The PDK used here is IHP SG13G2 with a modified .lib file: the timing, capacitance and power values were changed, while the .lef, .gds and wire RC files are unchanged. All results below are for the modified .lib, and differ from what the original PDK gives.

`config.mk`:
```
export PLATFORM = ihp-sg13g2
export DESIGN_NAME = alarm_qualifier_nch
export DESIGN_NICKNAME = d
export VERILOG_FILES = /design/src/rtl/alarm_qualifier_nch.sv
export SDC_FILE = /design/constraint.sdc
export NUM_CORES = 1
export LEC_CHECK = 0
export BUFFER_PORTS_ARGS = -buffer_cell sg13g2_buf_2
export CAP_MARGIN = 15
export CORE_AREA = 22 22 100 133
export CTS_CLUSTER_SIZE = 5
export DETAILED_ROUTE_END_ITERATION = 6
export DIE_AREA = 0 0 122 155
export LIB_FILES = /design/modified/sg13g2_stdcell_typ_1p20V_25C.lib
export SLEW_MARGIN = 5
export SYNTH_ARGS = -nofsm -noshare
export SYNTH_HDL_FRONTEND = slang
export SYNTH_SLANG_ARGS = --single-unit
```
`constraint.sdc`:
```
create_clock -name clk -period 7.4 [get_ports clk]
set_input_delay 0 -clock clk [delete_from_list [all_inputs] [get_ports clk]]
set_output_delay 0 -clock clk [all_outputs]
set_load 0.03 [all_outputs]
```
`src/rtl/alarm_qualifier_nch.sv`:
```
// Multi-channel debounced alarm latch on the term a | (d & ~x).
// Per-channel qualify/latch/ack FSM plus a saturating event counter.
module alarm_qualifier_nch #(
    parameter int CH    = 4,
    parameter int DEB   = 3,
    parameter int CNT_W = 8
) (
    input  logic             clk,
    input  logic             rst_n,
    input  logic [CH-1:0]    d,
    input  logic [CH-1:0]    x,
    input  logic [CH-1:0]    a,
    input  logic [CH-1:0]    ack,
    output logic [CH-1:0]    l_raw,
    output logic [CH-1:0]    l_out,
    output logic             any_alarm,
    output logic [CNT_W-1:0] event_cnt
);

    localparam int QW = $clog2(DEB + 1);
    localparam int SW = $clog2(CH + 1);
    localparam int TW = ((CNT_W > SW) ? CNT_W : SW) + 1;

    localparam logic [1:0] S_IDLE  = 2'd0;
    localparam logic [1:0] S_QUAL  = 2'd1;
    localparam logic [1:0] S_ALARM = 2'd2;
    localparam logic [1:0] S_WAIT  = 2'd3;

    localparam logic [QW-1:0] DEB_Q = QW'(DEB);
    localparam logic [TW-1:0] MAX_V =
        {{(TW - CNT_W){1'b0}}, {CNT_W{1'b1}}};

    logic [1:0]       state_q [CH];
    logic [1:0]       state_d [CH];
    logic [QW-1:0]    qcnt_q  [CH];
    logic [QW-1:0]    qcnt_d  [CH];
    logic [CH-1:0]    enter;
    logic [CH-1:0]    l_out_d;
    logic [CH-1:0]    l_out_q;
    logic             any_q;
    logic [SW-1:0]    n_enter;
    logic [TW-1:0]    sum_w;
    logic [CNT_W-1:0] cnt_d;
    logic [CNT_W-1:0] cnt_q;
    logic [QW-1:0]    qnxt;

    // Raw alarm term, no reset dependence.
    always_comb begin
        l_raw = a | (d & ~x);
    end

    // Per-channel next state: debounce, latch, acknowledge, wait for low.
    always_comb begin
        enter   = '0;
        l_out_d = '0;
        qnxt    = '0;
        for (int i = 0; i < CH; i++) begin
            state_d[i] = state_q[i];
            qcnt_d[i]  = qcnt_q[i];
            qnxt       = qcnt_q[i] + QW'(1);
            case (state_q[i])
                S_IDLE: begin
                    if (l_raw[i]) begin
                        if (DEB == 1) begin
                            state_d[i] = S_ALARM;
                            qcnt_d[i]  = '0;
                            enter[i]   = 1'b1;
                        end else begin
                            state_d[i] = S_QUAL;
                            qcnt_d[i]  = QW'(1);
                        end
                    end
                end
                S_QUAL: begin
                    if (!l_raw[i]) begin
                        state_d[i] = S_IDLE;
                        qcnt_d[i]  = '0;
                    end else if (qnxt == DEB_Q) begin
                        state_d[i] = S_ALARM;
                        qcnt_d[i]  = '0;
                        enter[i]   = 1'b1;
                    end else begin
                        qcnt_d[i]  = qnxt;
                    end
                end
                S_ALARM: begin
                    if (ack[i]) begin
                        state_d[i] = l_raw[i] ? S_WAIT : S_IDLE;
                        qcnt_d[i]  = '0;
                    end
                end
                default: begin
                    if (!l_raw[i]) begin
                        state_d[i] = S_IDLE;
                    end
                end
            endcase
            l_out_d[i] = (state_d[i] == S_ALARM);
        end
    end

    // Count this edge's ALARM entries and saturate the running total.
    always_comb begin
        n_enter = '0;
        for (int i = 0; i < CH; i++) begin
            n_enter = n_enter + SW'(enter[i]);
        end
        sum_w = TW'(cnt_q) + TW'(n_enter);
        cnt_d = (sum_w > MAX_V) ? {CNT_W{1'b1}} : sum_w[CNT_W-1:0];
    end

    // State, latched alarms and counter registers.
    always_ff @(posedge clk) begin
        if (!rst_n) begin
            for (int i = 0; i < CH; i++) begin
                state_q[i] <= S_IDLE;
                qcnt_q[i]  <= '0;
            end
            l_out_q <= '0;
            any_q   <= 1'b0;
            cnt_q   <= '0;
        end else begin
            for (int i = 0; i < CH; i++) begin
                state_q[i] <= state_d[i];
                qcnt_q[i]  <= qcnt_d[i];
            end
            l_out_q <= l_out_d;
            any_q   <= |l_out_d;
            cnt_q   <= cnt_d;
        end
    end

    assign l_out     = l_out_q;
    assign any_alarm = any_q;
    assign event_cnt = cnt_q;

endmodule

```
`ihp-sg13g2_excerpts/config.mk`:
```
# Some lines of ihp-sg13g2/config.mk
# The design's config.mk overrides what is set with ?=.
export DONT_USE_CELLS += \
sg13g2_lgcp_1 \
sg13g2_sighold \
sg13g2_slgcp_1 \
sg13g2_dfrbp_2
export CORE_MARGIN ?= 17.5
export PLACE_DENSITY ?= 0.65
export MIN_ROUTING_LAYER    ?= Metal2
export MAX_ROUTING_LAYER    ?= Metal5
```
`ihp-sg13g2_excerpts/tech.lef`:
```
# Some lines of ihp-sg13g2/lef/sg13g2_tech.lef
LAYER Metal2
  TYPE ROUTING ;
  DIRECTION VERTICAL ;
  PITCH 0.48 ;
  WIDTH 0.20 ;
END Metal2
LAYER Metal3
  TYPE ROUTING ;
  DIRECTION HORIZONTAL ;
  PITCH 0.42 ;
  WIDTH 0.20 ;
END Metal3
LAYER Metal4
  TYPE ROUTING ;
  DIRECTION VERTICAL ;
  PITCH 0.48 ;
  WIDTH 0.20 ;
END Metal4
LAYER Metal5
  TYPE ROUTING ;
  DIRECTION HORIZONTAL ;
  PITCH 0.42 ;
  WIDTH 0.20 ;
END Metal5
# Some lines of ihp-sg13g2/lef/sg13g2_stdcell.lef
SITE CoreSite
  CLASS CORE ;
  SIZE 0.48 BY 3.78 ;
END CoreSite
```
`ihp-sg13g2_excerpts/setRC.tcl`:
```
# Some lines of ihp-sg13g2/setRC.tcl
# Resistance in kohm and capacitance in pF, per um of wire. Final timing uses extracted values instead.
set_layer_rc -layer Metal2 -resistance 2.53519E-03 -capacitance 1.69121E-04
set_layer_rc -layer Metal3 -resistance 1.54329E-03 -capacitance 1.82832E-04
set_layer_rc -layer Metal4 -resistance 6.31424E-04 -capacitance 1.66454E-04
set_layer_rc -layer Metal5 -resistance 6.84051E-04 -capacitance 8.57431E-05
set_wire_rc -signal -resistance 2.07259E-03 -capacitance 1.73072E-04
set_wire_rc -clock -resistance 2.48603E-03 -capacitance 1.44812E-04
```
`ihp-sg13g2_excerpts/modified/cells.lib`:
```
/* modified .lib: these are not the original PDK's values */
/* An excerpt, not the whole library; the values are the modified ones that the flow read. Cells:
   for some kinds of gate, the type with the most total area after synthesis (run 1). Some cells of
   the worst setup path after synthesis (run 1) are included. Delay tables are given for some arcs
   of that path, cut to the rows and columns near its slews and loads. Of an arc's conditions, only
   those that set its delay on the path are kept. The other tables are samples, cut to their first
   index points. Everything else is left out. */
/* /design/modified/sg13g2_stdcell_typ_1p20V_25C.lib (modified) */
library (sg13g2_stdcell_typ_1p20V_25C) {
  delay_model : table_lookup;
  capacitive_load_unit (1,pf);
  leakage_power_unit : "1pW";
  time_unit : "1ns";
  voltage_unit : "1V";
  input_threshold_pct_fall : 50;
  input_threshold_pct_rise : 50;
  nom_voltage : 1.2;
  output_threshold_pct_fall : 50;
  output_threshold_pct_rise : 50;
  slew_lower_threshold_pct_fall : 20;
  slew_lower_threshold_pct_rise : 20;
  slew_upper_threshold_pct_fall : 80;
  slew_upper_threshold_pct_rise : 80;
  power_lut_template (POWER_7x7ds1) {
    variable_1 : input_transition_time;
    variable_2 : total_output_net_capacitance;
  }
  lu_table_template (TIMING_DELAY_7x7ds1) {
    variable_1 : input_net_transition;
    variable_2 : total_output_net_capacitance;
  }
  power_lut_template (passive_POWER_7x1ds1) {
    variable_1 : input_transition_time;
  }
  cell (sg13g2_a21oi_1) {
    area : 9.072;
    cell_leakage_power : 40.0669;
    pin (Y) {
      direction : "output";
      function : "!((A1*A2)+B1)";
    }
    pin (A1) {
      direction : "input";
      capacitance : 0.00415921;
    }
    pin (A2) {
      direction : "input";
      capacitance : 0.0042083;
    }
    pin (B1) {
      direction : "input";
      capacitance : 0.00397204;
    }
  }
  cell (sg13g2_a221oi_1) {
    area : 14.5152;
    pin (Y) {
      direction : "output";
      function : "!((A1*A2)+(B1*B2)+C1)";
      timing () {
        related_pin : "C1";
        timing_sense : negative_unate;
        timing_type : combinational;
        when : "(!A1 * !A2 * B1 * !B2)";
        cell_rise (TIMING_DELAY_7x7ds1) {
          index_1 ("0.0966, 0.174, 0.3294");
          index_2 ("0.001, 0.0234");
          values ( \
            "0.17579, 0.512555", \
            "0.215305, 0.575727", \
            "0.27028, 0.696882" \
          );
        }
      }
    }
    pin (A1) {
      direction : "input";
      capacitance : 0.00409384;
    }
    pin (A2) {
      direction : "input";
      capacitance : 0.00414341;
    }
    pin (B1) {
      direction : "input";
      capacitance : 0.00403585;
    }
    pin (B2) {
      direction : "input";
      capacitance : 0.00416841;
    }
    pin (C1) {
      direction : "input";
      capacitance : 0.00394114;
    }
  }
  cell (sg13g2_a22oi_1) {
    area : 10.8486;
    pin (Y) {
      direction : "output";
      function : "!((A1*A2)+(B1*B2))";
      timing () {
        related_pin : "A1";
        timing_sense : negative_unate;
        timing_type : combinational;
        when : "(A2 * B1)";
        cell_rise (TIMING_DELAY_7x7ds1) {
          index_1 ("0.0966, 0.174, 0.3294");
          index_2 ("0.0234, 0.039");
          values ( \
            "0.431146, 0.609557", \
            "0.485761, 0.665767", \
            "0.581654, 0.773174" \
          );
        }
      }
    }
    pin (A1) {
      direction : "input";
      capacitance : 0.00428298;
    }
    pin (A2) {
      direction : "input";
      capacitance : 0.00427205;
    }
    pin (B1) {
      direction : "input";
      capacitance : 0.00419226;
    }
    pin (B2) {
      direction : "input";
      capacitance : 0.00416124;
    }
  }
  cell (sg13g2_and2_1) {
    area : 9.072;
    cell_leakage_power : 55.044;
    pin (X) {
      direction : "output";
      function : "(A*B)";
      timing () {
        related_pin : "A";
        timing_sense : positive_unate;
        timing_type : combinational;
        cell_rise (TIMING_DELAY_7x7ds1) {
          index_1 ("0.0186, 0.0966, 0.174");
          index_2 ("0.001, 0.0234");
          values ( \
            "0.0928165, 0.189115", \
            "0.137882, 0.235543", \
            "0.167455, 0.266273" \
          );
        }
      }
    }
    pin (A) {
      direction : "input";
      capacitance : 0.00305107;
    }
    pin (B) {
      direction : "input";
      capacitance : 0.00304334;
    }
  }
  cell (sg13g2_buf_1) {
    area : 7.2576;
    cell_leakage_power : 49.6426;
    pin (X) {
      direction : "output";
      function : "A";
    }
    pin (A) {
      direction : "input";
      capacitance : 0.00239919;
    }
  }
  cell (sg13g2_buf_4) {
    area : 14.5152;
    pin (X) {
      direction : "output";
      function : "A";
      timing () {
        related_pin : "A";
        timing_sense : positive_unate;
        timing_type : combinational;
        cell_rise (TIMING_DELAY_7x7ds1) {
          index_1 ("0.0186, 0.0966");
          index_2 ("0.001, 0.0936");
          values ( \
            "0.0984992, 0.203596", \
            "0.156461, 0.263202" \
          );
        }
        cell_fall (TIMING_DELAY_7x7ds1) {
          index_1 ("0.174, 0.3294");
          index_2 ("0.001, 0.0936");
          values ( \
            "0.17309, 0.266631", \
            "0.221905, 0.32218" \
          );
        }
      }
    }
    pin (A) {
      direction : "input";
      capacitance : 0.00392428;
    }
  }
  cell (sg13g2_dfrbpq_1) {
    area : 48.9888;
    cell_leakage_power : 382.887;
    pin (Q) {
      direction : "output";
      function : "IQ";
      timing () {
        related_pin : "CLK";
        timing_sense : non_unate;
        timing_type : rising_edge;
        cell_rise (TIMING_DELAY_7x7ds1) {
          index_1 ("0.0186, 0.0966");
          index_2 ("0.001, 0.0234");
          values ( \
            "0.254789, 0.361136", \
            "0.316029, 0.423314" \
          );
        }
      }
    }
    pin (CLK) {
      direction : "input";
      capacitance : 0.00276968;
      internal_power () {
        rise_power (passive_POWER_7x1ds1) {
          index_1 ("0.0186, 0.0966");
          values ( \
            "0.00894791, 0.00863501" \
          );
        }
      }
    }
    pin (D) {
      direction : "input";
      capacitance : 0.00141962;
    }
    pin (RESET_B) {
      direction : "input";
      capacitance : 0.00508666;
    }
    ff (IQ,IQN) {
      clear : "RESET_B'";
      clocked_on : "CLK";
      next_state : "D";
    }
  }
  cell (sg13g2_inv_1) {
    area : 5.4432;
    cell_leakage_power : 23.9412;
    pin (Y) {
      direction : "output";
      function : "!(A)";
      timing () {
        related_pin : "A";
        timing_sense : negative_unate;
        timing_type : combinational;
        cell_rise (TIMING_DELAY_7x7ds1) {
          index_1 ("0.0186, 0.0966, 0.174");
          index_2 ("0.001, 0.0234, 0.039");
          values ( \
            "0.024472, 0.101027, 0.152483", \
            "0.0474017, 0.151581, 0.205087", \
            "0.0588566, 0.191626, 0.251372" \
          );
        }
      }
    }
    pin (A) {
      direction : "input";
      capacitance : 0.00289612;
    }
  }
  cell (sg13g2_nand2_1) {
    area : 7.2576;
    cell_leakage_power : 31.6858;
    pin (Y) {
      direction : "output";
      function : "!(A*B)";
      internal_power () {
        related_pin : "B";
        rise_power (POWER_7x7ds1) {
          index_1 ("0.0186, 0.0966, 0.174");
          index_2 ("0.001, 0.0234, 0.039");
          values ( \
            "0.00216751, 0.00233145, 0.00230402", \
            "0.001998, 0.00218019, 0.00218596", \
            "0.00212727, 0.00211166, 0.0021529" \
          );
        }
      }
    }
    pin (A) {
      direction : "input";
      capacitance : 0.00305909;
    }
    pin (B) {
      direction : "input";
      capacitance : 0.00315681;
    }
  }
  cell (sg13g2_nand3_1) {
    area : 9.072;
    pin (Y) {
      direction : "output";
      function : "!(A*B*C)";
      timing () {
        related_pin : "A";
        timing_sense : negative_unate;
        timing_type : combinational;
        cell_fall (TIMING_DELAY_7x7ds1) {
          index_1 ("0.174, 0.3294");
          index_2 ("0.001, 0.0234");
          values ( \
            "0.114748, 0.338121", \
            "0.144916, 0.417017" \
          );
        }
      }
    }
    pin (A) {
      direction : "input";
      capacitance : 0.00305256;
    }
    pin (B) {
      direction : "input";
      capacitance : 0.00319006;
    }
    pin (C) {
      direction : "input";
      capacitance : 0.00315792;
    }
  }
  cell (sg13g2_nor2_1) {
    area : 7.2576;
    cell_leakage_power : 35.6571;
    pin (Y) {
      direction : "output";
      function : "!(A+B)";
      timing () {
        related_pin : "A";
        timing_sense : negative_unate;
        timing_type : combinational;
        cell_rise (TIMING_DELAY_7x7ds1) {
          index_1 ("0.0186, 0.0966");
          index_2 ("0.001, 0.0234");
          values ( \
            "0.0486596, 0.200584", \
            "0.0761083, 0.236686" \
          );
        }
      }
    }
    pin (A) {
      direction : "input";
      capacitance : 0.00304068;
    }
    pin (B) {
      direction : "input";
      capacitance : 0.00291906;
    }
  }
  cell (sg13g2_o21ai_1) {
    area : 9.072;
    cell_leakage_power : 88.648;
    pin (Y) {
      direction : "output";
      function : "!((A1+A2)*B1)";
      timing () {
        related_pin : "A1";
        timing_sense : negative_unate;
        timing_type : combinational;
        cell_rise (TIMING_DELAY_7x7ds1) {
          index_1 ("0.0186, 0.0966");
          index_2 ("0.001, 0.0234, 0.039");
          values ( \
            "0.110957, 0.371221, 0.549433", \
            "0.158278, 0.425013, 0.603696" \
          );
        }
      }
      internal_power () {
        related_pin : "B1";
        rise_power (POWER_7x7ds1) {
          index_1 ("0.0186, 0.0966");
          index_2 ("0.001, 0.0234");
          values ( \
            "0.00238207, 0.00310443", \
            "0.00216635, 0.00277245" \
          );
        }
      }
    }
    pin (A1) {
      direction : "input";
      capacitance : 0.00320297;
    }
    pin (A2) {
      direction : "input";
      capacitance : 0.00317357;
    }
    pin (B1) {
      direction : "input";
      capacitance : 0.00304915;
    }
  }
  cell (sg13g2_or2_1) {
    area : 9.072;
    cell_leakage_power : 68.937;
    pin (X) {
      direction : "output";
      function : "(A+B)";
      timing () {
        related_pin : "A";
        timing_sense : positive_unate;
        timing_type : combinational;
        cell_rise (TIMING_DELAY_7x7ds1) {
          index_1 ("0.0186, 0.0966, 0.174");
          index_2 ("0.001, 0.0234");
          values ( \
            "0.0946961, 0.205533", \
            "0.157131, 0.268847", \
            "0.197395, 0.310572" \
          );
        }
      }
    }
    pin (A) {
      direction : "input";
      capacitance : 0.0029625;
    }
    pin (B) {
      direction : "input";
      capacitance : 0.00275654;
    }
  }
  cell (sg13g2_tiehi) {
    area : 7.2576;
    cell_leakage_power : 37.1623;
    pin (L_HI) {
      direction : "output";
      function : "1";
    }
  }
  cell (sg13g2_xnor2_1) {
    area : 14.5152;
    cell_leakage_power : 120.756;
    pin (Y) {
      direction : "output";
      function : "!(A^B)";
      timing () {
        related_pin : "A";
        timing_sense : non_unate;
        timing_type : combinational;
        cell_rise (TIMING_DELAY_7x7ds1) {
          index_1 ("0.0186, 0.0966");
          index_2 ("0.001, 0.0234, 0.039");
          values ( \
            "0.0848579, 0.290807, 0.431101", \
            "0.127823, 0.340989, 0.481851" \
          );
        }
      }
    }
    pin (A) {
      direction : "input";
      capacitance : 0.00607153;
    }
    pin (B) {
      direction : "input";
      capacitance : 0.00549537;
    }
  }
}
```
The following results are with the modified .lib, not the original.
Yosys cells after proc, flatten, opt, wreduce, memory -nomap -nowiden --
Memories as Yosys holds them, arrays and structs flattened. Cells that the tools add are included.
Storage, ports and cells: register bits after elaboration 13, input bits 18, bits in writable memories 16, logic and storage cells 117, memories 2
Memory list:
- qcnt_q | depth 4, width 2, read ports 4, clocked after Yosys merged registers in 0, write ports 4, line 35 | logic [QW-1:0] qcnt_q [CH];
- state_q | depth 4, width 2, read ports 4, clocked after Yosys merged registers in 0, write ports 4, line 33 | logic [1:0] state_q [CH];
Cells by class: bitwise operators 11, add/sub/neg operators 8, reduce and logical (&&, ||, !) cells 5, magnitude comparators 1, equal/unequal tests 16, muxes and demuxes 71
Operators with widths (number):
- $mux 2 | 48
- $pmux 2 s3 | 8
- $eq 2x2->1 const B | 12
- $mux 1 | 14
- $add 8x3->9 | 1
- $gt 9x8->1 const B | 1
- $add 2x1->2 const B | 4
- $eq 2x1->1 const B | 4
- $logic_not 2->1 | 4
- $mux 8 | 1
- $or 1x1->1 | 8
- $and 4x4->4 | 1
- $not 4->4 | 1
- $or 4x4->4 | 1
- $reduce_or 4->1 | 1
- $add 2x1->3 | 1
- $add 3x1->3 | 1
- $add 1x1->2 | 1

Logic depth before layout (Yosys ltp) --
Gate-level depths: netlist (run 1).
depth in word-level cells 11, depth in mapped cells 11, gate-level depth less buffers 8

Worst setup path after synthesis (run 1) --
Ideal clock, no wire load.
path kind reg-to-reg, start memory state_q[3][1], end register cnt_q[6] (netlist: event_cnt[6]), arrival time 2.350 ns, slack 4.777 ns, cell stages (with the launch flop) 9, required time 7.127 ns, setup time 0.273 ns, clock period less this slack 2.623 ns, buffers on the path 2, cell sequence dfrbpq_1 -> buf_4 -> a21oi_2 -> a22oi_1 -> a21oi_1 -> a221oi_1 -> nand3_1 -> buf_4 -> a221oi_1
RTL lines:
- from (decl) | line 33
- to (signal assigned) | line 129 | cnt_q <= cnt_d;
- to (decl) | line 44 | logic [CNT_W-1:0] cnt_q;

Use of the excerpt's cells after synthesis (run 1) --
Instances and area:
- dfrbpq_1 | number 29, area 1420.7 um^2
- o21ai_1 | number 27, area 244.9 um^2
- nand2_1 | number 29, area 210.5 um^2
- a21oi_1 | number 20, area 181.4 um^2
- nor2_1 | number 21, area 152.4 um^2
- and2_1 | number 13, area 117.9 um^2
- nand3_1 | number 11, area 99.8 um^2
- a221oi_1 | number 6, area 87.1 um^2
- a22oi_1 | number 6, area 65.1 um^2
- inv_1 | number 10, area 54.4 um^2
- buf_1 | number 7, area 50.8 um^2
- xnor2_1 | number 3, area 43.5 um^2
- buf_4 | number 2, area 29.0 um^2
- or2_1 | number 2, area 18.1 um^2
- tiehi | number 1, area 7.3 um^2
- types not in the excerpt (14) | number 51, area 542.5 um^2
- all cells | number 238, area 3325.6 um^2

Slew, load and delay along the worst setup path after synthesis (run 1) --
Ideal clock, no wire load.
Start of the path: path kind reg-to-reg, clock arrival at the launching flip-flop 0.0000 ns
Arc by arc:
- dfrbpq_1 | timing arc CLK to Q, edge in and out rise to rise, input transition 0.0000 ns, output load 0.0041 pF, arc delay 0.2548 ns
- buf_4 | timing arc A to X, edge in and out rise to rise, input transition 0.0473 ns, output load 0.0339 pF, arc delay 0.1574 ns
- a21oi_2 | timing arc B1 to Y, edge in and out rise to fall, input transition 0.0712 ns, output load 0.0238 pF, arc delay 0.1359 ns
- a22oi_1 | timing arc A1 to Y, edge in and out fall to rise, input transition 0.1800 ns, output load 0.0242 pF, arc delay 0.4991 ns
- a21oi_1 | timing arc A2 to Y, edge in and out rise to fall, input transition 0.4709 ns, output load 0.0038 pF, arc delay 0.3053 ns
- a221oi_1 | timing arc C1 to Y, edge in and out fall to rise, input transition 0.1925 ns, output load 0.0031 pF, arc delay 0.2562 ns
- nand3_1 | timing arc A to Y, edge in and out rise to fall, input transition 0.2282 ns, output load 0.0138 pF, arc delay 0.2631 ns
- buf_4 | timing arc A to X, edge in and out fall to fall, input transition 0.2219 ns, output load 0.0357 pF, arc delay 0.2240 ns
- a221oi_1 | timing arc B2 to Y, edge in and out fall to rise, input transition 0.0679 ns, output load 0.0014 pF, arc delay 0.2547 ns
End of the path: arrival time 2.3505 ns, required time 7.1274 ns, slack 4.7769 ns

The following results are with the modified .lib, not the original.
==> results of run 1 <==
cells by family after synthesis:
logic type             share of synthesized area
XOR/XNOR                                  0.0175
AO/OA/AOI/OAI                              0.190
AND/OR/NAND/NOR                            0.320
flip-flops                                 0.427
buffers and inverters                     0.0431
other                                    0.00218
through the flow:
| step | total power, mW | utilization |
|---|---|---|
| finish | 0.291 | 0.467 |
| global placement | 0.209 | 0.448 |
| global route | 0.306 | 0.467 |
| CTS | 0.294 | 0.467 |
| floorplan | 0.200 | - |
| detailed placement | 0.209 | 0.448 |
cell type report:
| class | count | area, sq um |
|---|---|---|
| Fill cell | 528 | 4540 |
| Tie cell | 29 | 210 |
| Multi-Input combinational cell | 188 | 1750 |
| Inverter | 10 | 54.4 |
| Timing Repair Buffer | 45 | 397 |
| Sequential cell | 29 | 1420 |
| Clock inverter | 3 | 16.3 |
| Clock buffer | 9 | 131 |
worst max-delay path, cell delays in order (launching register included):
cell and delay [ps]:
dfrbpq_1 330, nor2b_1 130, and2_1 210, a22oi_1 570, a21oi_1 380, a221oi_1 300
nand3_1 390, buf_1 320, a221oi_1 330
synthesized netlist by cell type, drive strengths merged:
cell    number  share of area
a21o         2         0.0076
nand3b       1         0.0038
xnor2        3          0.013
buf         10          0.027
and4         2         0.0098
nand4        5          0.016
nand2       29          0.063
tiehi        1         0.0022
nor3         9          0.025
a22oi        6          0.020
nor2b       13          0.035
and3         4          0.015
and2        13          0.035
inv         10          0.016
a21oi       22          0.063
or3          1         0.0038
or4          1         0.0044
or2          2         0.0055
nor2        21          0.046
dfrbpq      29           0.43
nand2b       9          0.026
o21ai       27          0.074
a221oi       6          0.026
nand3       11          0.030
xor2         1         0.0044
worst max-delay path by stage:
stage / start / to / slack (ps)
after floorplan: state_q[3][1] / event_cnt[6] / 4780
after global placement: qcnt_q[3][1] / event_cnt[6] / 4360
after detailed placement: state_q[0][0] / event_cnt[6] / 4240
after CTS: state_q[0][0] / event_cnt[6] / 4190
after global routing: qcnt_q[0][1] / event_cnt[6] / 3890
final: qcnt_q[3][1] / event_cnt[6] / 4160
state kept, by name, summed over array words and instances, names as in the netlist:
signal	count
any_alarm	1
state_q	8
event_cnt	8
qcnt_q	8
l_out	4
timing repair:
item                       in CTS  in global routing
hold buffers                    1                  0
setup endpoints to repair       0                  0
hold endpoints to repair        2                  0
gates resized for setup         0                  0
power by group:
group / internal [mW] / switching [mW]
clock: 0.0443 / 0.0390
sequential: 0.175 / 0.00387
combinational: 0.0125 / 0.0160
metal layers:
layer	up-vias	GRT usage	share of wire	wire, microns
Metal1	968	-	-	-
Metal2	764	0.139	0.58	3600
Metal3	43	0.0659	0.38	2400
Metal4	0	0.00126	0.038	236
Metal5	-	0	0	0
==> results.py, run 1 <==
metrics = {
    "min_path": {
        "hold_start": "ack[2]",
        "worstHoldPathType": "input port to register",
        "hold_depth": 4,
        "min_to": "qcnt_q[2][0]",
    },
    "logic_synthesis": {
        "synth_area_sq_um": 3330,
        "ys_types": 29,
        "yosysWarnings": 1,
        "ys_seq_elements": 29,
        "avgSynthCellArea_sq_um": 14.0,
        "synth_cells": 238,
        "synth_seq_area_share": 0.427,
    },
    "layout": {
        "n_antenna_cell": 0,
        "drive_gt1_frac": 0.153,
        "fin_cells": 313,
        "mostFrequentLayoutCells": "buf_2, nand2_1, dfrbpq_1, tiehi, o21ai_1",
        "fin_area_sq_um": 3980,
        "final_common_cell": "buf_2",
        "syn2layout_area_growth_pct": 19.8,
        "nets": 330,
    },
    "setup_path": {
        "start_kind": "register",
        "reg2reg_to": "event_cnt[6]",
        "end_kind": "register",
        "cp.required_ps": 7440,
        "critPathKind": "register to register",
        "arrival_ps": 3280,
        "r2r_slack_ps": 4160,
        "r2r_start": "qcnt_q[3][1]",
        "ff2ff_path_depth": 8,
        "crit_fanout": 8,
    },
    "grt": {
        "grt_pass1_wl_microns": 10200,
        "grt_max_degree": 9,
        "grt_pass1_vias": 1712,
        "antenna_found_initial": 0,
        "grt.overflow.total": 0,
        "grt.total_usage": 0.0495,
    },
    "floorplan": {
        "dieArea_sq_um": 18900,
        "die_h_microns": 155,
        "placementRows": 29,
        "fp.dieW_microns": 122,
        "initial_core_util": 0.390,
        "io_pins": 35,
        "core_area_sq_um": 8520,
        "taps": 0,
    },
    "sta": {
        "slew_viol_final": 0,
        "tns_ps": 0,
        "fmax_ghz": 0.308,
        "maxSlewHeadroom": 0.763,
        "worst_slew_pin_slew_ps": 593,
        "hold_viol_final": 0,
        "rsz0062_at_grt": "no",
        "setup_viol": 0,
        "finalCritPeriodShare": 0.438,
        "final.min_clock_period_ps": 3240,
        "setup_ws_ps": 4160,
        "holdWs_ps": 100,
        "drv_fanout": 0,
        "finalClockSkew_ps": 6.81,
    },
    "place": {
        "dp.cells": 300,
        "placed_cell_area_sq_um": 3820,
        "dp_slack_ps": 4240,
        "io_buffers": 34,
        "dp_hpwl_microns": 4910,
        "place_congestion": 0.496,
    },
    "clock_network": {
        "cts_tree": "built",
        "worstSkewPairLatency_ps": 330,
        "numClockSinks": 29,
        "cts_root_buf": "buf_4",
        "post-cts-setup-buffers": 0,
        "numCtsBuffers": 9,
        "cts.clk_slew.worst_paths_ps": 50,
        "ctsLongestPathBuffers": 2,
        "htreeDepth": 3,
    },
    "power_and_ir_drop": {
        "ir_worst_vdd_mv": 0.950,
        "p_leak_nw": 185,
        "power.density_nw_per_um2": 73.0,
    },
    "routing": {
        "wl_per_cell_microns": 19.9,
        "ant_nets": 0,
        "vias": 1775,
        "routed_wl_microns": 6230,
        "drc": 0,
        "drtPass1Iterations": 4,
        "vias_per_cell": 5.67,
        "first_iter_violations": 112,
    },
    "run": {
        "maxCapViolCount": 0,
    },
    "status": {
        "status": "finished clean",
    },
}
(Power assumes the default switching activity.)
==> run 2: changes to the inputs <==
--- a/config.mk
+++ b/config.mk
@@ -5,12 +5,13 @@
 export SDC_FILE = /design/constraint.sdc
 export NUM_CORES = 1
 export LEC_CHECK = 0
+export ABC_AREA = 1
 export BUFFER_PORTS_ARGS = -buffer_cell sg13g2_buf_2
 export CAP_MARGIN = 15
-export CORE_AREA = 22 22 100 133
+export CORE_AREA = 22 22 94 126
 export CTS_CLUSTER_SIZE = 5
 export DETAILED_ROUTE_END_ITERATION = 6
-export DIE_AREA = 0 0 122 155
+export DIE_AREA = 0 0 116 148
 export LIB_FILES = /design/modified/sg13g2_stdcell_typ_1p20V_25C.lib
 export SLEW_MARGIN = 5
 export SYNTH_ARGS = -nofsm -noshare
==> constraint.sdc (replaced) <==
create_clock -name clk -period 2.9 [get_ports clk]
set_input_delay 0 -clock clk [delete_from_list [all_inputs] [get_ports clk]]
set_output_delay 0 -clock clk [all_outputs]
set_load 0.03 [all_outputs]
The following results are with the modified .lib, not the original.
==> run 2 against run 1 <==
- sequential power rose to 2.5 times the previous value
- clock skew barely moved
- critical path depth rose by 7
- hold slack got worse by 60 ps
- critical endpoint is now event_cnt[2]
- largest cell class is now registers
- highest routed layer unchanged
==> results.py, run 2 <==
metrics = {
    "floorplan": {
        "placementRows": 27,
        "die_h_microns": 148,
        "core_area_sq_um": 7300,
        "taps": 0,
        "io_pins": 35,
        "initial_core_util": 0.395,
        "fp.dieW_microns": 116,
        "dieArea_sq_um": 17200,
    },
    "power_and_ir_drop": {
        "p_int_uw": 585,
        "p_sw_frac": 0.193,
        "p_sw_uw": 140,
        "p_leak_nw": 150,
        "ir_worst_vdd_mv": 1.86,
        "p_seq_frac": 0.624,
        "p_comb_frac": 0.083,
        "power.density_nw_per_um2": 204,
        "clkPwrFrac": 0.293,
    },
    "layout": {
        "mostFrequentLayoutCells": "nor2_1, inv_1, buf_2, dfrbpq_1, tiehi",
        "nets": 297,
        "drive_gt1_frac": 0.211,
        "final_common_cell": "nor2_1",
        "fill_cells": 482,
        "syn2layout_area_growth_pct": 23.4,
        "n_antenna_cell": 0,
        "fin_area_sq_um": 3560,
    },
    "clock_network": {
        "cts-resized-gates": 0,
        "numClockSinks": 29,
        "ctsLongestPathBuffers": 2,
        "numCtsBuffers": 9,
        "worstSkewPairLatency_ps": 330,
        "cts_tree": "built",
        "htreeDepth": 3,
        "cts.clk_slew.worst_paths_ps": 60,
        "cts_root_buf": "buf_4",
    },
    "setup_path": {
        "crit_fanout": 6,
        "ff2ff_path_depth": 15,
        "reg2reg_to": "event_cnt[2]",
        "start_kind": "register",
        "critPathKind": "register to register",
        "end_kind": "register",
        "r2r_slack_ps": 330,
        "arrival_ps": 2690,
        "cp.required_ps": 3030,
        "r2r_start": "state_q[0][0]",
    },
    "grt": {
        "grt.overflow.total": 0,
        "grt_pass1_vias": 1302,
        "antenna_found_initial": 0,
        "grt_max_degree": 9,
        "grt_pass1_wl_microns": 7620,
        "grt.total_usage": 0.0419,
    },
    "run": {
        "maxCapViolCount": 0,
    },
    "routing": {
        "ant_nets": 0,
        "wl_metal4_microns": 26,
        "wl_per_cell_microns": 17.2,
        "routed_wl_microns": 4830,
        "drtPass1Iterations": 4,
        "vias": 1311,
        "first_iter_violations": 49,
        "vias_per_cell": 4.68,
        "metal3_length_microns": 1680,
        "drc": 0,
        "routedLengthmetal2_microns": 3120,
    },
    "min_path": {
        "hold_start": "ack[0]",
        "worstHoldPathType": "input port to register",
        "min_to": "state_q[0][0]",
        "hold_depth": 3,
    },
    "sta": {
        "finalClockSkew_ps": 7.18,
        "finalCritPeriodShare": 0.885,
        "drv_fanout": 0,
        "slew_viol_final": 0,
        "rsz0062_at_grt": "no",
        "final.min_clock_period_ps": 2570,
        "fmax_ghz": 0.390,
        "tns_ps": 0,
        "setup_viol": 0,
        "worst_slew_pin_slew_ps": 478,
        "hold_viol_final": 0,
        "maxSlewHeadroom": 0.809,
    },
    "place": {
        "placed_cell_area_sq_um": 3390,
        "dp_hpwl_microns": 3980,
        "io_buffers": 34,
        "place_congestion": 0.488,
    },
    "status": {
        "status": "finished clean",
    },
    "logic_synthesis": {
        "synth_top_cell_area_share": 0.493,
        "ys_types": 24,
        "synth_most_common_cell": "nor2_1",
        "synth_top_cells_by_count": "nor2_1, inv_1, dfrbpq_1",
        "synth_seq_area_share": 0.493,
        "synth_area_leader_cell": "dfrbpq_1",
        "synth_cells": 205,
        "yosys-top-cells-area": "dfrbpq_1, nor2_1, inv_1",
        "avgSynthCellArea_sq_um": 14.1,
        "ys_seq_elements": 29,
        "synth_ff_type": "dfrbpq_1",
        "yosysWarnings": 1,
        "synth_area_sq_um": 2880,
    },
}
[run 2: changes by cell type in the layout (fill, tap and decap cells not counted), moves of 8 or more]
cell,delta
inv_1,+25
and2_1,-13
o21ai_1,-22
nand2_1,-14
buf_1,-8
nor2_1,+24
[run 2: cell type report]
| type | count | area [sq um] | area share |
|---|---|---|---|
| Timing Repair Buffer | 37 | 339 | 0.0954 |
| Tie cell | 29 | 210 | 0.0592 |
| Clock inverter | 3 | 16.3 | 0.00459 |
| Multi-Input combinational cell | 136 | 1230 | 0.346 |
| Inverter | 37 | 209 | 0.0587 |
| Sequential cell | 29 | 1420 | 0.399 |
| Clock buffer | 9 | 131 | 0.0367 |
[run 2: logic make-up after synthesis]
group	synth area share
xor gates and xnor gates	0.0252
other	0.00252
buffers and inverters	0.0775
DFF	0.493
AOI/OAI and AO/OA	0.0768
and+or+nand+nor	0.325
[run 2: timing repair]
| item | CTS | global route |
|---|---|---|
| endpoints found under the hold margin | 3 | 0 |
| setup buffers | 0 | 0 |
| hold buffers | 1 | 0 |
[run 2: routing by layer]
layer	part of all wire	track usage	up-vias
Metal2	0.65	0.125	511
Metal3	0.35	0.0533	8
Metal5	0	0	-
Metal4	0.0054	0	0
Metal1	-	-	792
[run 2: power by group through the flow]
stage	Combinational (mW)	Sequential [mW]	Clock, mW
6_report	0.0605	0.453	0.212
5_1_grt	0.0688	0.453	0.238
4_1_cts	0.0609	0.452	0.221
3_5_place_dp	0.0599	0.459	0
3_3_place_gp	0.0593	0.459	0
2_1_floorplan	0.0409	0.459	0
[run 2: metrics by stage]
step | hold slack, ps | cells | setup slack [ps] | util | total power [mW]
after floorplan | 124 | 233 | 616 | - | 0.500
after global placement | 318 | 267 | 428 | 0.465 | 0.518
after detailed placement | 314 | 267 | 354 | 0.465 | 0.519
after CTS | 24.4 | 280 | 294 | 0.487 | 0.735
after global routing | 27.0 | 280 | 61.8 | 0.487 | 0.760
final | 40.1 | 280 | 333 | 0.487 | 0.725
[run 2: how the worst max path moves through the flow]
stage                   from           end  slack, ps  depth (start not counted)
6_report       state_q[0][0]  event_cnt[2]        330                         15
5_1_grt        state_q[2][0]  event_cnt[2]         60                         13
4_1_cts        state_q[0][0]  event_cnt[2]        290                         15
3_5_place_dp   state_q[0][0]  event_cnt[2]        350                         18
3_3_place_gp   state_q[2][0]  event_cnt[2]        430                         13
2_1_floorplan  state_q[0][0]  event_cnt[0]        620                         15
[run 2: worst max-delay path, stage by stage (launching register included)]
cell and delay [ps]:
dfrbpq_1 370, inv_4 60, nor2_2 110, nand2_2 130, nor2_2 90, nor2_1 70
nor3_2 150, nor2_2 80, xnor2_1 190, nor2b_1 190, nor2b_2 70, nor3_2 150
nand3_1 270, nor3_2 260, nor2_1 100, nor2b_1 70
==> run 3: changes to the inputs <==
--- a/config.mk
+++ b/config.mk
@@ -5,13 +5,13 @@
 export SDC_FILE = /design/constraint.sdc
 export NUM_CORES = 1
 export LEC_CHECK = 0
-export ABC_AREA = 1
 export BUFFER_PORTS_ARGS = -buffer_cell sg13g2_buf_2
 export CAP_MARGIN = 15
-export CORE_AREA = 22 22 94 126
+export CORE_AREA = 22 22 100 133
 export CTS_CLUSTER_SIZE = 5
 export DETAILED_ROUTE_END_ITERATION = 6
-export DIE_AREA = 0 0 116 148
+export DIE_AREA = 0 0 122 155
+export GPL_TIMING_DRIVEN = 0
 export LIB_FILES = /design/modified/sg13g2_stdcell_typ_1p20V_25C.lib
 export SLEW_MARGIN = 5
 export SYNTH_ARGS = -nofsm -noshare
The following results are with the modified .lib, not the original.
==> run 3 against run 2 <==
- routed wire length increased by 38%
- final area grew 19%
- register-to-register slack worse by 180 ps
- global-route usage increased by 0.91 points
- core utilization is 1.1 points higher
- critical path type unchanged
- highest routed layer unchanged
==> results.py, run 3 (synthesized netlist as in run 1, its figures left out) <==
metrics = {
    "floorplan": {
        "initial_core_util": 0.390,
        "dieArea_sq_um": 18900,
        "fp.dieW_microns": 122,
        "io_pins": 35,
        "placementRows": 29,
        "taps": 0,
        "die_h_microns": 155,
        "core_area_sq_um": 8520,
    },
    "power_and_ir_drop": {
        "p_leak_nw": 173,
        "ir_worst_vdd_mv": 2.10,
        "power.density_nw_per_um2": 177,
        "p_comb_frac": 0.104,
        "p_seq_frac": 0.609,
        "p_int_uw": 595,
        "p_sw_uw": 155,
        "p_sw_frac": 0.206,
        "clkPwrFrac": 0.286,
    },
    "clock_network": {
        "cts_tree": "built",
        "worstSkewPairLatency_ps": 340,
        "cts.clk_slew.worst_paths_ps": 60,
        "numCtsBuffers": 9,
        "cts_root_buf": "buf_4",
        "ctsLongestPathBuffers": 2,
        "htreeDepth": 3,
        "numClockSinks": 29,
        "ctsHoldBuffers": 0,
    },
    "setup_path": {
        "max_stage_delay_ps": 360,
        "critPathKind": "register to register",
        "crit_fanout": 8,
        "cp_slowest_cell": "dfrbpq_2",
        "end_kind": "register",
        "cp.required_ps": 2990,
        "arrival_ps": 2840,
        "start_kind": "register",
        "path_buf_inv": 2,
        "worstPathCellList": "nand3b_1, nor2_2, nand4_1, a21oi_2, a221oi_1, nand3_1, buf_4, buf_4, nand3_1, a21oi_1",
        "crit_family": "simple AND/OR/NAND/NOR gates",
    },
    "run": {
        "maxCapViolCount": 0,
    },
    "sta": {
        "slew_viol_final": 0,
        "fmax_ghz": 0.363,
        "final.min_clock_period_ps": 2750,
        "finalClockSkew_ps": 6.74,
        "worst_slew_pin_slew_ps": 344,
        "setup_viol": 0,
        "drv_fanout": 0,
        "maxSlewHeadroom": 0.863,
        "finalCritPeriodShare": 0.949,
        "holdWs_ps": 56.3,
        "tns_ps": 0,
        "hold_viol_final": 0,
    },
    "routing": {
        "vias": 1848,
        "ant_nets": 0,
        "wl_per_cell_microns": 19.7,
        "vias_per_cell": 5.45,
        "first_iter_violations": 88,
        "drc": 0,
        "routed_wl_microns": 6670,
        "drtPass1Iterations": 4,
    },
    "grt": {
        "grt_max_degree": 9,
        "grt_pass1_wl_microns": 10200,
        "antenna_found_initial": 0,
        "grt.total_usage": 0.0510,
        "grt.overflow.total": 0,
        "grt_pass1_vias": 1690,
    },
    "layout": {
        "syn2layout_area_growth_pct": 27.7,
        "final_common_cell": "buf_2",
        "drive_gt1_frac": 0.204,
        "n_antenna_cell": 0,
        "mostFrequentLayoutCells": "buf_2, tiehi, nand2_1, o21ai_1, dfrbpq_1",
        "nets": 356,
    },
    "place": {
        "place_congestion": 0.498,
        "dp_hpwl_microns": 5020,
        "io_buffers": 34,
    },
    "status": {
        "status": "finished clean",
    },
    "min_path": {
        "worstHoldPathType": "input port to register",
    },
}
[run 3: cell types whose count changed in the layout (fill, tap and decap cells not counted), sizes merged, moves of 5 or more]
cell	change
nand2b	+8
nand3	+7
o21ai	+22
inv	-27
a22oi	+5
and2	+13
nor2	-28
nor3	-10
a21oi	+7
buf	+35
nand2	+12
[run 3: layer usage]
layer | wire length, microns | GRT usage | part of all wire
Metal2 | 4060 | 0.147 | 0.61
Metal3 | 2440 | 0.0661 | 0.37
Metal4 | 168 | 0 | 0.025
Metal5 | 0 | 0 | 0
[run 3: tightest hold or removal path, delay by kind of cell]
| family | cells | cell delay (ps) |
|---|---|---|
| buf+inv | 2 | 210 |
| compound gates | 1 | 110 |
[run 3: timing repair]
| item | in CTS | in global routing |
|---|---|---|
| pin swaps | 5 | 12 |
| setup buffers | 8 | 10 |
| resized for setup | 8 | 13 |
| endpoints found under the setup margin | 8 | 7 |
[run 3: power by group through the flow]
stage / Combinational [mW] / Sequential (mW) / Clock, mW
CTS: 0.0753 / 0.456 / 0.221
global route: 0.0862 / 0.458 / 0.242
finish: 0.0781 / 0.457 / 0.215
detailed placement: 0.0728 / 0.463 / 0
floorplan: 0.0493 / 0.462 / 0
global placement: 0.0704 / 0.462 / 0
[run 3: final cells by class]
cell class,instances,area (sq um)
plain buffers,9,74.4
clock buffers,9,131
clock inverters,3,16.3
fillers,544,4280
inverters,10,54.4
multi-input cells,188,1780
flip-flops and latches,29,1430
tie cells,29,210
repair buffers,62,555
[run 3: worst paths after layout]
| check | startpoint | to | slack, ps | cells after the start |
|---|---|---|---|---|
| setup / recovery | state_q[0][0] | event_cnt[0] | 150 | 10 |
| hold / removal | rst_n | state_q[2][1] | 60 | 3 |
| hold reg to reg | event_cnt[4] | event_cnt[4] | 550 | 2 |
| setup reg to reg | state_q[0][0] | event_cnt[0] | 150 | 10 |
[run 3: metrics by stage]
| stage | cell area, sq um | total power, mW | setup WS (ps) | cells | utilization |
|---|---|---|---|---|---|
| 3_3_place_gp | 3840 | 0.533 | -252 | 300 | 0.450 |
| 5_1_grt | 4250 | 0.786 | -33.3 | 339 | 0.498 |
| 4_1_cts | 4140 | 0.752 | 55.7 | 330 | 0.486 |
| 6_report | 4250 | 0.750 | 149 | 339 | 0.498 |
| 3_5_place_dp | 3910 | 0.535 | -719 | 310 | 0.459 |
| 2_1_floorplan | 3530 | 0.511 | 277 | 266 | - |
